--- src/rtl/ula_scheduler.sv ---
// Two-requester ALU scheduler: arbitrates, captures operands, computes in EXEC, reports in DONE.
// Optional macro ULA_SCHED_RR_EN selects round-robin arbitration instead of fixed priority to requester 0.
module ula_scheduler #(
    parameter int WIDTH = 8
) (
    input  logic             clk,
    input  logic             rst_n,
    input  logic             req0,
    input  logic             req1,
    input  logic [2:0]       op0,
    input  logic [2:0]       op1,
    input  logic [WIDTH-1:0] a0,
    input  logic [WIDTH-1:0] b0,
    input  logic [WIDTH-1:0] a1,
    input  logic [WIDTH-1:0] b1,
    output logic             ack0,
    output logic             ack1,
    output logic             vld0,
    output logic             vld1,
    output logic [WIDTH-1:0] res,
    output logic             zf,
    output logic             busy
);

    typedef enum logic [1:0] {
        IDLE,
        EXEC,
        DONE
    } state_t;

    state_t           state;
    state_t           state_next;
    logic             any_req;
    logic             grant_id;
    logic             win_id;
    logic [2:0]       op_lat;
    logic [WIDTH-1:0] a_lat;
    logic [WIDTH-1:0] b_lat;
    logic [WIDTH-1:0] alu_res;

    assign any_req = req0 | req1;

`ifdef ULA_SCHED_RR_EN
    // prio names the requester that wins a tie; it flips away from whoever was just granted.
    logic prio;

    always_comb begin
        if (req0 && req1) begin
            grant_id = prio;
        end else begin
            grant_id = req1 & ~req0;
        end
    end

    always_ff @(posedge clk) begin
        if (!rst_n) begin
            prio <= 1'b0;
        end else if (state == IDLE && any_req) begin
            prio <= ~grant_id;
        end
    end
`else
    always_comb begin
        grant_id = ~req0;
    end
`endif

    always_ff @(posedge clk) begin
        if (!rst_n) begin
            state <= IDLE;
        end else begin
            state <= state_next;
        end
    end

    always_comb begin
        state_next = state;
        case (state)
            IDLE:    if (any_req) state_next = EXEC;
            EXEC:    state_next = DONE;
            DONE:    state_next = IDLE;
            default: state_next = IDLE;
        endcase
    end

    // The ALU only ever sees captured operands, so requesters may change inputs after ack.
    always_comb begin
        alu_res = '0;
        case (op_lat)
            3'b010:  alu_res = a_lat + b_lat;
            3'b110:  alu_res = a_lat + ~b_lat + {{(WIDTH-1){1'b0}}, 1'b1};
            3'b000:  alu_res = a_lat & b_lat;
            3'b001:  alu_res = a_lat | b_lat;
            3'b111:  alu_res = {{(WIDTH-1){1'b0}}, (a_lat < b_lat)};
            default: alu_res = '0;
        endcase
    end

    always_ff @(posedge clk) begin
        if (!rst_n) begin
            op_lat <= 3'b000;
            a_lat  <= '0;
            b_lat  <= '0;
            win_id <= 1'b0;
            res    <= '0;
            zf     <= 1'b1;
        end else begin
            if (state == IDLE && any_req) begin
                win_id <= grant_id;
                op_lat <= grant_id ? op1 : op0;
                a_lat  <= grant_id ? a1 : a0;
                b_lat  <= grant_id ? b1 : b0;
            end
            if (state == EXEC) begin
                res <= alu_res;
                zf  <= (alu_res == '0);
            end
        end
    end

    assign ack0 = (state == EXEC) && !win_id;
    assign ack1 = (state == EXEC) && win_id;
    assign vld0 = (state == DONE) && !win_id;
    assign vld1 = (state == DONE) && win_id;
    assign busy = (state != IDLE);

endmodule

--- config.mk ---
export PLATFORM = asap7
export DESIGN_NAME = ula_scheduler
export DESIGN_NICKNAME = d
export VERILOG_FILES = /design/src/rtl/ula_scheduler.sv
export SDC_FILE = /design/constraint.sdc
export NUM_CORES = 1
export LEC_CHECK = 0
export ABC_CLOCK_PERIOD_IN_PS = 335
export BUFFER_PORTS_ARGS = -buffer_cell BUFx2_ASAP7_75t_R
export CAP_MARGIN = 20
export CORE_UTILIZATION = 45
export CORNER = BC
export CTS_CLUSTER_DIAMETER = 30
export DETAILED_ROUTE_END_ITERATION = 10
export PLACE_DENSITY_LB_ADDON = 0.12
export SYNTH_ARGS = -nofsm -noshare
export SYNTH_HDL_FRONTEND = slang
export SYNTH_SLANG_ARGS = --single-unit
--- constraint.sdc ---
# times in ps, capacitances in fF
create_clock -name clk -period 335 [get_ports clk]
set_input_delay 50.25 -clock clk [delete_from_list [all_inputs] [get_ports clk]]
set_output_delay 50.25 -clock clk [all_outputs]
set_load 2 [all_outputs]
--- asap7_excerpts/config.mk ---
# From asap7/config.mk (excerpt)
# The design's config.mk overrides what is set with ?=.
export DONT_USE_CELLS          = *x1p*_ASAP7* *xp*_ASAP7*
export DONT_USE_CELLS          += SDF* ICG*
export IO_PLACER_H             ?= M4
export IO_PLACER_V             ?= M5
export MIN_ROUTING_LAYER       ?= M2
export MIN_CLK_ROUTING_LAYER   ?= M4
export MAX_ROUTING_LAYER       ?= M7
--- asap7_excerpts/tech.lef ---
# From asap7/lef/asap7_tech_1x_201209.lef (excerpt)
LAYER M2
  TYPE ROUTING ;
  DIRECTION HORIZONTAL ;
  WIDTH 0.018 ;
  PITCH 0.045 0.036 ;
END M2
LAYER M3
  TYPE ROUTING ;
  DIRECTION VERTICAL ;
  PITCH 0.036 ;
  WIDTH 0.018 ;
END M3
LAYER M4
  TYPE ROUTING ;
  DIRECTION HORIZONTAL ;
  PITCH 0.048 ;
  WIDTH 0.024 ;
END M4
LAYER M5
  TYPE ROUTING ;
  DIRECTION VERTICAL ;
  PITCH 0.048 ;
  WIDTH 0.024 ;
END M5
LAYER M6
  TYPE ROUTING ;
  DIRECTION HORIZONTAL ;
  PITCH 0.064 ;
  WIDTH 0.032 ;
END M6
LAYER M7
  TYPE ROUTING ;
  DIRECTION VERTICAL ;
  PITCH 0.064 ;
  WIDTH 0.032 ;
  TYPE ROUTING ;
  DIRECTION VERTICAL ;
END M7
# From asap7/lef/asap7sc7p5t_28_R_1x_220121a.lef (excerpt)
SITE asap7sc7p5t
  CLASS CORE ;
  SIZE 0.054 BY 0.270 ;
END asap7sc7p5t
--- asap7_excerpts/setRC.tcl ---
# From asap7/setRC.tcl (excerpt)
# Resistance in kohm and capacitance in fF, per um of wire. Final timing uses extracted values instead.
set_layer_rc -layer M2 -resistance 4.62311E-02 -capacitance 1.84542E-01
set_layer_rc -layer M3 -resistance 3.63251E-02 -capacitance 1.53955E-01
set_layer_rc -layer M4 -resistance 2.03083E-02 -capacitance 1.89434E-01
set_layer_rc -layer M5 -resistance 1.93005E-02 -capacitance 1.71593E-01
set_layer_rc -layer M6 -resistance 1.18619E-02 -capacitance 1.76146E-01
set_layer_rc -layer M7 -resistance 1.25311E-02 -capacitance 1.47030E-01
set_wire_rc -signal -resistance 3.23151E-02 -capacitance 1.73323E-01
set_wire_rc -clock -resistance 5.13971E-02 -capacitance 1.44549E-01
--- asap7_excerpts/cells.lib ---
/* An excerpt, not the whole library; the values are those that the flow read. Cells: for some kinds
   of gate, the type with the most total area after synthesis. Some cells of the worst setup path
   after synthesis are included. Delay tables are given for some arcs of that path. Of an arc's
   conditions, only those that set its delay on the path are kept. Further tables are examples, with
   their first few index points only. All files have the units and conditions of the first. Other
   cells, attributes and tables are omitted. */
/* asap7/lib/NLDM/asap7sc7p5t_AO_RVT_FF_nldm_211120.lib.gz */
library (asap7sc7p5t_AO_RVT_FF_nldm_211120) {
  delay_model : table_lookup;
  capacitive_load_unit (1,ff);
  leakage_power_unit : "1pW";
  time_unit : "1ps";
  voltage_unit : "1V";
  input_threshold_pct_fall : 50;
  input_threshold_pct_rise : 50;
  nom_temperature : 0;
  nom_voltage : 0.77;
  output_threshold_pct_fall : 50;
  output_threshold_pct_rise : 50;
  slew_lower_threshold_pct_fall : 10;
  slew_lower_threshold_pct_rise : 10;
  slew_upper_threshold_pct_fall : 90;
  slew_upper_threshold_pct_rise : 90;
  operating_conditions (PVT_0P77V_0C) {
    process : 1;
    temperature : 0;
    voltage : 0.77;
  }
  lu_table_template (delay_template_7x7_x1) {
    variable_1 : input_net_transition;
    variable_2 : total_output_net_capacitance;
  }
  cell (AO22x1_ASAP7_75t_R) {
    area : 0.13122;
    pin (Y) {
      direction : output;
      function : "(A1 * A2) + (B1 * B2)";
      timing () {
        related_pin : "A2";
        timing_sense : positive_unate;
        timing_type : combinational;
        when : "(A1 * !B1 * B2)";
        cell_fall (delay_template_7x7_x1) {
          index_1 ("5, 10, 20, 40, 80, 160, 320");
          index_2 ("0.72, 1.44, 2.88, 5.76, 11.52, 23.04, 46.08");
          values ( \
            "17.6512, 19.9979, 23.9827, 31.091, 44.5979, 71.2722, 124.509", \
            "18.7725, 21.125, 25.1404, 32.2412, 45.754, 72.4152, 125.654", \
            "20.9848, 23.3318, 27.3328, 34.4165, 47.9247, 74.6034, 127.841", \
            "24.4857, 26.9134, 30.9738, 38.2052, 51.7464, 78.431, 131.668", \
            "29.7038, 32.2627, 36.4479, 43.7889, 57.4279, 84.1826, 137.415", \
            "37.4177, 40.1769, 44.6182, 52.0974, 65.7943, 92.5929, 146.011", \
            "48.7248, 51.8649, 56.7435, 64.6415, 78.5502, 105.416, 158.847" \
          );
        }
      }
    }
    pin (A1) {
      direction : input;
      capacitance : 0.415121;
    }
    pin (A2) {
      direction : input;
      capacitance : 0.451093;
    }
    pin (B1) {
      direction : input;
      capacitance : 0.439486;
    }
    pin (B2) {
      direction : input;
      capacitance : 0.466129;
    }
  }
}
/* asap7/lib/NLDM/asap7sc7p5t_INVBUF_RVT_FF_nldm_220122.lib.gz */
library (asap7sc7p5t_INVBUF_RVT_FF_nldm_211120) {
  lu_table_template (delay_template_7x7_x1) {
    variable_1 : input_net_transition;
    variable_2 : total_output_net_capacitance;
  }
  cell (INVx1_ASAP7_75t_R) {
    area : 0.04374;
    pin (Y) {
      direction : output;
      function : "!A";
      timing () {
        related_pin : "A";
        timing_sense : negative_unate;
        timing_type : combinational;
        cell_fall (delay_template_7x7_x1) {
          index_1 ("5, 10, 20, 40, 80, 160, 320");
          index_2 ("0.72, 1.44, 2.88, 5.76, 11.52, 23.04, 46.08");
          values ( \
            "4.69356, 6.37879, 9.72935, 16.3992, 29.7051, 56.2699, 109.458", \
            "5.91043, 7.93671, 11.3697, 17.9746, 31.2557, 57.8164, 110.967", \
            "7.4414, 10.1602, 14.3589, 21.2492, 34.4354, 61.0358, 114.182", \
            "9.35102, 13.0167, 18.6943, 27.2499, 40.9069, 67.4718, 120.526", \
            "11.6061, 16.525, 24.021, 35.6269, 53.035, 80.1167, 133.667", \
            "14.0438, 20.6049, 30.6629, 45.8437, 69.4384, 104.651, 159.314", \
            "15.9662, 24.7547, 38.2493, 58.9832, 90.5531, 137.12, 207.424" \
          );
        }
      }
    }
    pin (A) {
      direction : input;
      capacitance : 0.683716;
    }
  }
}
/* asap7/lib/NLDM/asap7sc7p5t_OA_RVT_FF_nldm_211120.lib.gz */
library (asap7sc7p5t_OA_RVT_FF_nldm_211120) {
  power_lut_template (power_template_7x7_x1) {
    variable_1 : input_transition_time;
    variable_2 : total_output_net_capacitance;
  }
  cell (OA211x2_ASAP7_75t_R) {
    area : 0.11664;
    leakage_power () {
      value : 109.87;
    }
    pin (Y) {
      direction : output;
      function : "(A1 * B * C) + (A2 * B * C)";
      internal_power () {
        related_pin : "C";
        when : "(!A1 * A2 * B)";
        rise_power (power_template_7x7_x1) {
          index_1 ("5, 10, 20");
          index_2 ("1.44, 2.88, 5.76");
          values ( \
            "0.241871, 0.248194, 0.257926", \
            "0.239628, 0.245737, 0.255553", \
            "0.236844, 0.242005, 0.245015" \
          );
        }
      }
    }
    pin (A1) {
      direction : input;
      capacitance : 0.541166;
    }
    pin (A2) {
      direction : input;
      capacitance : 0.570419;
    }
    pin (B) {
      direction : input;
      capacitance : 0.437017;
    }
    pin (C) {
      direction : input;
      capacitance : 0.447261;
    }
  }
}
/* asap7/lib/NLDM/asap7sc7p5t_SIMPLE_RVT_FF_nldm_211120.lib.gz */
library (asap7sc7p5t_SIMPLE_RVT_FF_nldm_250407) {
  cell (AND2x2_ASAP7_75t_R) {
    area : 0.08748;
    cell_leakage_power : 91.3895;
    leakage_power () {
      value : 91.3895;
    }
    pin (Y) {
      direction : output;
      function : "(A * B)";
    }
    pin (A) {
      direction : input;
      capacitance : 0.565527;
    }
    pin (B) {
      direction : input;
      capacitance : 0.577011;
    }
  }
  cell (NAND2x1_ASAP7_75t_R) {
    area : 0.08748;
    cell_leakage_power : 73.0228;
    leakage_power () {
      value : 73.0228;
    }
    pin (Y) {
      direction : output;
      function : "(!A) + (!B)";
    }
    pin (A) {
      direction : input;
      capacitance : 1.07898;
    }
    pin (B) {
      direction : input;
      capacitance : 1.08055;
    }
  }
}
/* asap7/lib/NLDM/asap7sc7p5t_SEQ_RVT_FF_nldm_220123.lib */
library (asap7sc7p5t_SEQ_RVT_FF_nldm_220123) {
  power_lut_template (passive_power_template_7x1) {
    variable_1 : input_transition_time;
  }
  cell (DFFHQNx1_ASAP7_75t_R) {
    area : 0.2916;
    leakage_power () {
      value : 150.698;
    }
    pin (QN) {
      direction : output;
      function : "IQN";
    }
    pin (CLK) {
      direction : input;
      capacitance : 0.52201;
      internal_power () {
        when : "(!D * !QN)";
        fall_power (passive_power_template_7x1) {
          index_1 ("5, 10");
          values ( \
            "0.729938, 0.724046" \
          );
        }
      }
    }
    pin (D) {
      direction : input;
      capacitance : 0.62135;
    }
    ff (IQN,IQNN) {
      clocked_on : "CLK";
      next_state : "!D";
    }
  }
}
Word-level counts from Yosys, hierarchy flattened

Index checks and enable logic that the tools add are counted.

Flip-flop bits (word level): 31
Output and inout bits: 14
Word-level logic and storage cells: 39

Add/subtract/negate cells: 3
Magnitude comparators: 1
Equal/unequal tests: 7
Multiplexer cells: 6
Bitwise logic cells: 5
Reduce and logical (&&, ||, !) cells: 10

Operators by type and width:

| cell                                                | count |
|---|---|
| case mux 8 bit (5 select lines)                     | 1 |
| adder 8 bit                                         | 2 |
| two-way mux 8 bit                                   | 2 |
| adder 8 x 1 -> 8 bit, second input constant         | 1 |
| bitwise AND 8 bit                                   | 1 |
| logical NOT 8 bit                                   | 1 |
| < comparator 8 bit                                  | 1 |
| inverter 8 bit                                      | 1 |
| bitwise OR 8 bit                                    | 1 |
| equality test 3 bit, second input constant          | 2 |
| logical AND 1 bit                                   | 5 |
| case mux 2 bit (2 select lines)                     | 1 |
| equality test 3 x 1 -> 1 bit, second input constant | 1 |
| equality test 3 x 2 -> 1 bit, second input constant | 1 |
| logical NOT 3 bit                                   | 1 |
| two-way mux 3 bit                                   | 1 |
| equality test 2 x 1 -> 1 bit, second input constant | 1 |
| equality test 2 bit, second input constant          | 1 |
| logical NOT 2 bit                                   | 1 |
| two-way mux 2 bit                                   | 1 |
| != test 2 bit, second input constant                | 1 |
| nonzero test 2 bit                                  | 1 |
| logical NOT 1 bit                                   | 1 |
| inverter 1 bit                                      | 1 |
| bitwise OR 1 bit                                    | 1 |

Logic depth before layout (Yosys ltp)

Depth in word-level cells: 5
Gate-level depth with buffers: 11

Worst setup path after synthesis

Ideal clock, no wire load.

Path kind: register to register
From: register a_lat[1]
To: register zf
Setup time: 15.1 ps
Arrival time: 261.3 ps
Required time: 319.8 ps
Setup slack: 58.6 ps
Stages on the path, launching flop included: 11
Buffers on the path: 0
Cell sequence: DFFHQNx1 > INVx1 > FAx1 > XOR2x2 > OA211x2 > AO21x1 > AO22x1 > AO22x1 > AOI211x1 > AND5x1 > AO31x2

Cells in the longest elaborated chain, start to end: 4
Elaborated cells between the ends (all ways): 8
Classes of those cells: 3 x add/sub; 1 x order compare; 1 x mux; 2 x bitwise; 1 x reduce/logical

RTL lines:

| item                              | RTL line | source |
|---|---|---|
| start: declaration                | 37       | `logic [WIDTH-1:0] a_lat;` |
| start signal: assignment          | 111      | `a_lat <= grant_id ? a1 : a0;` |
| adder 8 bit                       | 91       | `3'b110: alu_res = a_lat + ~b_lat + {{(WIDTH-1){1'b0}}, 1'b1};` |
| adder 8 x 1 -> 8 bit              | 91       |  |
| case mux 8 bit (5 select lines) * | 89       | `case (op_lat)` |
| logical NOT 8 bit *               | 116      | `zf <= (alu_res == '0);` |
| end signal: assignment            | 116      |  |
| end: declaration                  | 21       | `output logic zf,` |

Every way passes the cells marked *; elsewhere a longest branch is shown, timed or not.
A chain may end at the register's enable or synchronous reset.

Worst setup path after layout

From: register a_lat[0]
To: register zf

Same word-level chain as after synthesis.

The excerpt's cells in the synthesized netlist

Instances and area:

| cell             | count | area of all instances (um2) |
|---|---|---|
| DFFHQNx1         | 31    | 9.040 |
| OA211x2          | 30    | 3.499 |
| NAND2x1          | 30    | 2.624 |
| AND2x2           | 28    | 2.449 |
| INVx1            | 29    | 1.268 |
| AO22x1           | 6     | 0.787 |
| other types (28) | 141   | 15.863 |
| all cells        | 295   | 35.531 |

Worst setup path after synthesis, arc by arc

Ideal clock, no wire load.

Path kind: register to register
Clock arrival at the launching flip-flop: 0.0 ps

Arc by arc:

| cell     | arc       | transitions  | input transition (ps) | fanout | load (fF) | arc delay (ps) | arrival at the output (ps) |
|---|---|---|---|---|---|---|---|
| DFFHQNx1 | CLK -> QN | rise -> rise | 0.0                   | 8      | 7.10      | 53.8           | 53.8 |
| INVx1    | A -> Y    | rise -> fall | 49.5                  | 1      | 2.04      | 16.4           | 70.2 |
| FAx1     | A -> CON  | fall -> rise | 20.6                  | 4      | 3.47      | 32.4           | 102.6 |
| XOR2x2   | B -> Y    | rise -> fall | 54.9                  | 1      | 0.57      | 26.8           | 129.4 |
| OA211x2  | A2 -> Y   | fall -> fall | 7.4                   | 1      | 0.63      | 21.3           | 150.7 |
| AO21x1   | B -> Y    | fall -> fall | 9.2                   | 1      | 0.45      | 15.1           | 165.8 |
| AO22x1   | A2 -> Y   | fall -> fall | 6.0                   | 1      | 0.43      | 16.9           | 182.7 |
| AO22x1   | B1 -> Y   | fall -> fall | 7.1                   | 2      | 1.63      | 21.4           | 204.1 |
| AOI211x1 | C -> Y    | fall -> rise | 12.5                  | 1      | 0.56      | 9.9            | 214.0 |
| AND5x1   | E -> Y    | rise -> rise | 14.0                  | 1      | 1.15      | 31.6           | 245.6 |
| AO31x2   | A3 -> Y   | rise -> rise | 14.8                  | 1      | 0.62      | 15.7           | 261.3 |

Arrival time: 261.3 ps
Required time: 319.9 ps
Setup slack: 58.6 ps

==> flow_metrics.tcl <==
set metrics [dict create \
    dieHeight_um 10.89 \
    avgSynthCellArea_sq_um 0.1204 \
    setup.worst_path.start_class "register" \
    finalWorstSetupSlack_ps 52.79 \
    vias 2636 \
    die_w_um 10.89 \
    port_buffers 55 \
    hp-start "res[1]$_SDFFE_PN0P_" \
    grtUsagem3_pct 13.58 \
    combPwrFrac_pct 42.9 \
    hold_depth 1 \
    power-per-cell-area_nw_per_um2 12390 \
    yosysMostFrequentCell "DFFHQNx1" \
    yosys.cell_types.count 34 \
    ys.warnings.count 1 \
    synth_area_leaders "DFFHQNx1 25%, OA211x2 9.8%, NAND2x1 7.4%" \
    cp.required_ps 366 \
    cts_tree "built" \
    drt_iter0_drc 75 \
    coreArea_sq_um 76.52 \
    p_leak_nw 26.21 \
    worst_pin_slew_ps 94.96 \
    drc_errors 0 \
    fin_skew_ps 4.040 \
    vdd_drop_max_v 0.002798 \
    critical_path_buf_inv_count 0 \
    slew_headroom_pct 70.33 \
    start_util_pct 46.44 \
    r2r-start "a_lat[0]$_SDFFE_PN0P_" \
    async_flop_share_pct 0 \
    cts-htree-levels 2 \
    dieArea_sq_um 118.5 \
    dpl_worst_slack_ps 52.45 \
    num_rows 32 \
    max-cap-violations 0 \
    use_m4_pct 2.641 \
    clk_pin_slew_ps 26 \
    cpPeakStageDelay_ps 59 \
    avgRoutedWirePerCell_um 1.684 \
    min_to "res[1]$_SDFFE_PN0P_" \
    synth_top_flop_cell "DFFHQNx1" \
    min_path_type "reg2reg" \
    grt_pass1_wl_mm 1.131 \
    criticalPathCategory "reg2reg" \
    syn_area_sq_um 35.53 \
    cp_max_fo 7 \
    tns_ps 0 \
    dpl.hpwl_um 536 \
    area_delta_synth_final_pct 14.24 \
    use_m2_pct 15.96 \
    fill_cells 427 \
    rr_worst_depth 10 \
    gp_congestion 0.5615 \
    busiest_layer "M2" \
    intPower_mw 0.3300 \
    p_sw_mw 0.1728 \
    cts_buffers 5 \
    max_freq_mhz 3543 \
    status "complete, no violations" \
    r2r-end "zf$_SDFFE_PN1P_" \
    setup_viol_count_final 0 \
    r2r_slack_ps 53 \
    multiInputGateArea_sq_um 23.18 \
    cts_buffer_depth 2 \
    root_buffer "BUFx2" \
    p_seq_share_pct 37.0 \
    grt.total_usage_pct 7.161 \
    rsz0062_at_grt "no" \
    critPathArrivalTime_ps 313 \
    ant_nets 0 \
    yosys-top-cells-count "31 x DFFHQNx1, 30 x NAND2x1, 30 x OA211x2, 29 x INVx1" \
    syn-instance-count 295 \
    clockPowerShare_pct 20.1 \
    grt_pass1_vias 2555 \
    insertion_delay_ps 39 \
    drv_slew 0 \
    drt_wl_total_um 677 \
    post-route-min-period_ps 282.2 \
    final_nets 381 \
    crit_slowest_cell "DFFHQNx1" \
    synth_top_area_share_pct 25.44 \
    postCtsHoldBufs 0 \
    cp_common_cell "AO22x1" \
    crit_family "compound AO/OA/AOI/OAI gates" \
    syn_nets 339 \
    postCtsSetupBuffers 0 \
    hold_viol_final 0 \
    firstDrtPassIters 2 \
    num_antenna_cells 0 \
    ys_ff_latch 31 \
    endpoint_kind "register" \
    drive_gt1_share_pct 52.66 \
    cts_resized 0 \
    boundaryPins 56 \
    viasPerCell 6.557 \
    yosysTopAreaCell "DFFHQNx1" \
    cp_cell_sequence "NOR2x1 > FAx1 > XOR2x2 > OA211x2 > AO21x1 > AO22x1 > AO22x1 > AOI211x1 > AND5x1 > AO31x2" \
    switching_share_pct 34.36 \
    min_period_over_period_pct 84.24 \
    seq_area_sq_um 9.040 \
    cts_sinks 31 \
    grt.overflow.total 0 \
    grt_max_degree 40 \
    synth-seq-area-share_pct 25.44 \
]
## how the worst max path moves through the flow
| stage | start | end | cells past startpoint |
|---|---|---|---|
| 3_3_place_gp | a_lat[0]$_SDFFE_PN0P_ | zf$_SDFFE_PN1P_ | 10 |
| 5_1_grt | a_lat[0]$_SDFFE_PN0P_ | zf$_SDFFE_PN1P_ | 10 |
| 3_5_place_dp | a_lat[0]$_SDFFE_PN0P_ | zf$_SDFFE_PN1P_ | 10 |
| 2_1_floorplan | a_lat[1]$_SDFFE_PN0P_ | zf$_SDFFE_PN1P_ | 10 |
| 6_report | a_lat[0]$_SDFFE_PN0P_ | zf$_SDFFE_PN1P_ | 10 |
| 4_1_cts | a_lat[0]$_SDFFE_PN0P_ | zf$_SDFFE_PN1P_ | 10 |
## metal layers
metal,vias to the layer above,wire [um]
M1,1094,-
M2,1396,291
M3,117,301
M4,29,55
M5,0,29
M6,0,0
M7,-,0
## registers in the layout, indices dropped and copies added (netlist names)
signal / flops
a_lat: 8
res: 8
op_lat: 3
win_id: 1
b_lat: 8
state: 2
zf: 1
## cell type report
type / instances / share of cell area (%)
Timing Repair Buffer: 58 / 10.52
Clock buffer: 7 / 1.760
Clock inverter: 1 / 0.1796
Multi-Input combinational cell: 209 / 57.11
Sequential cell: 31 / 22.27
Inverter: 32 / 3.556
Tap cell: 64 / 4.598
## stage by stage
stage	power, mW	instances	hold WS [ps]	cell area [sq um]	util (%)
4_1_cts	0.5043	402	41.57	40.59	53.05
5_1_grt	0.5192	402	40.52	40.59	53.05
3_5_place_dp	0.4067	394	40.94	39.80	52.02
6_report	0.5028	402	41.67	40.59	53.05
2_1_floorplan	0.3821	295	39.06	35.53	-
3_3_place_gp	0.4067	394	41.64	39.80	52.02
## cell usage in the layout (no fill, tap or decap), types with 2 or more instances in the layout
| cell | count |
|---|---|
| NOR2x1 | 5 |
| AO32x1 | 2 |
| AOI21x1 | 2 |
| OA211x2 | 30 |
| AND2x2 | 28 |
| INVx1 | 29 |
| AOI211x1 | 5 |
| OA22x2 | 3 |
| AO21x1 | 28 |
| NAND2x1 | 30 |
| AND3x1 | 7 |
| XNOR2x2 | 8 |
| BUFx2 | 60 |
| XOR2x2 | 7 |
| BUFx3 | 3 |
| OR3x1 | 6 |
| FAx1 | 2 |
| MAJx2 | 16 |
| DFFHQNx1 | 31 |
| AO22x1 | 6 |
| OA21x2 | 6 |
| OR2x2 | 6 |
| INVx2 | 3 |
| OAI21x1 | 3 |
## power by group through the flow
stage / Combinational [mW] / Clock (mW) / Sequential, mW
detailed placement: 0.216 / 0 / 0.191
CTS: 0.216 / 0.102 / 0.186
global route: 0.225 / 0.107 / 0.188
finish: 0.216 / 0.101 / 0.186
global placement: 0.216 / 0 / 0.191
floorplan: 0.206 / 0 / 0.176
## logic make-up after synthesis
family          synth area share (%)
compound gates                 29.87
buf+inv                        9.315
flops                          25.44
xor+xnor                       6.771
fa+ha+maj                      7.058
simple gates                   21.54
Note: power is estimated with default switching activity, not from simulation.
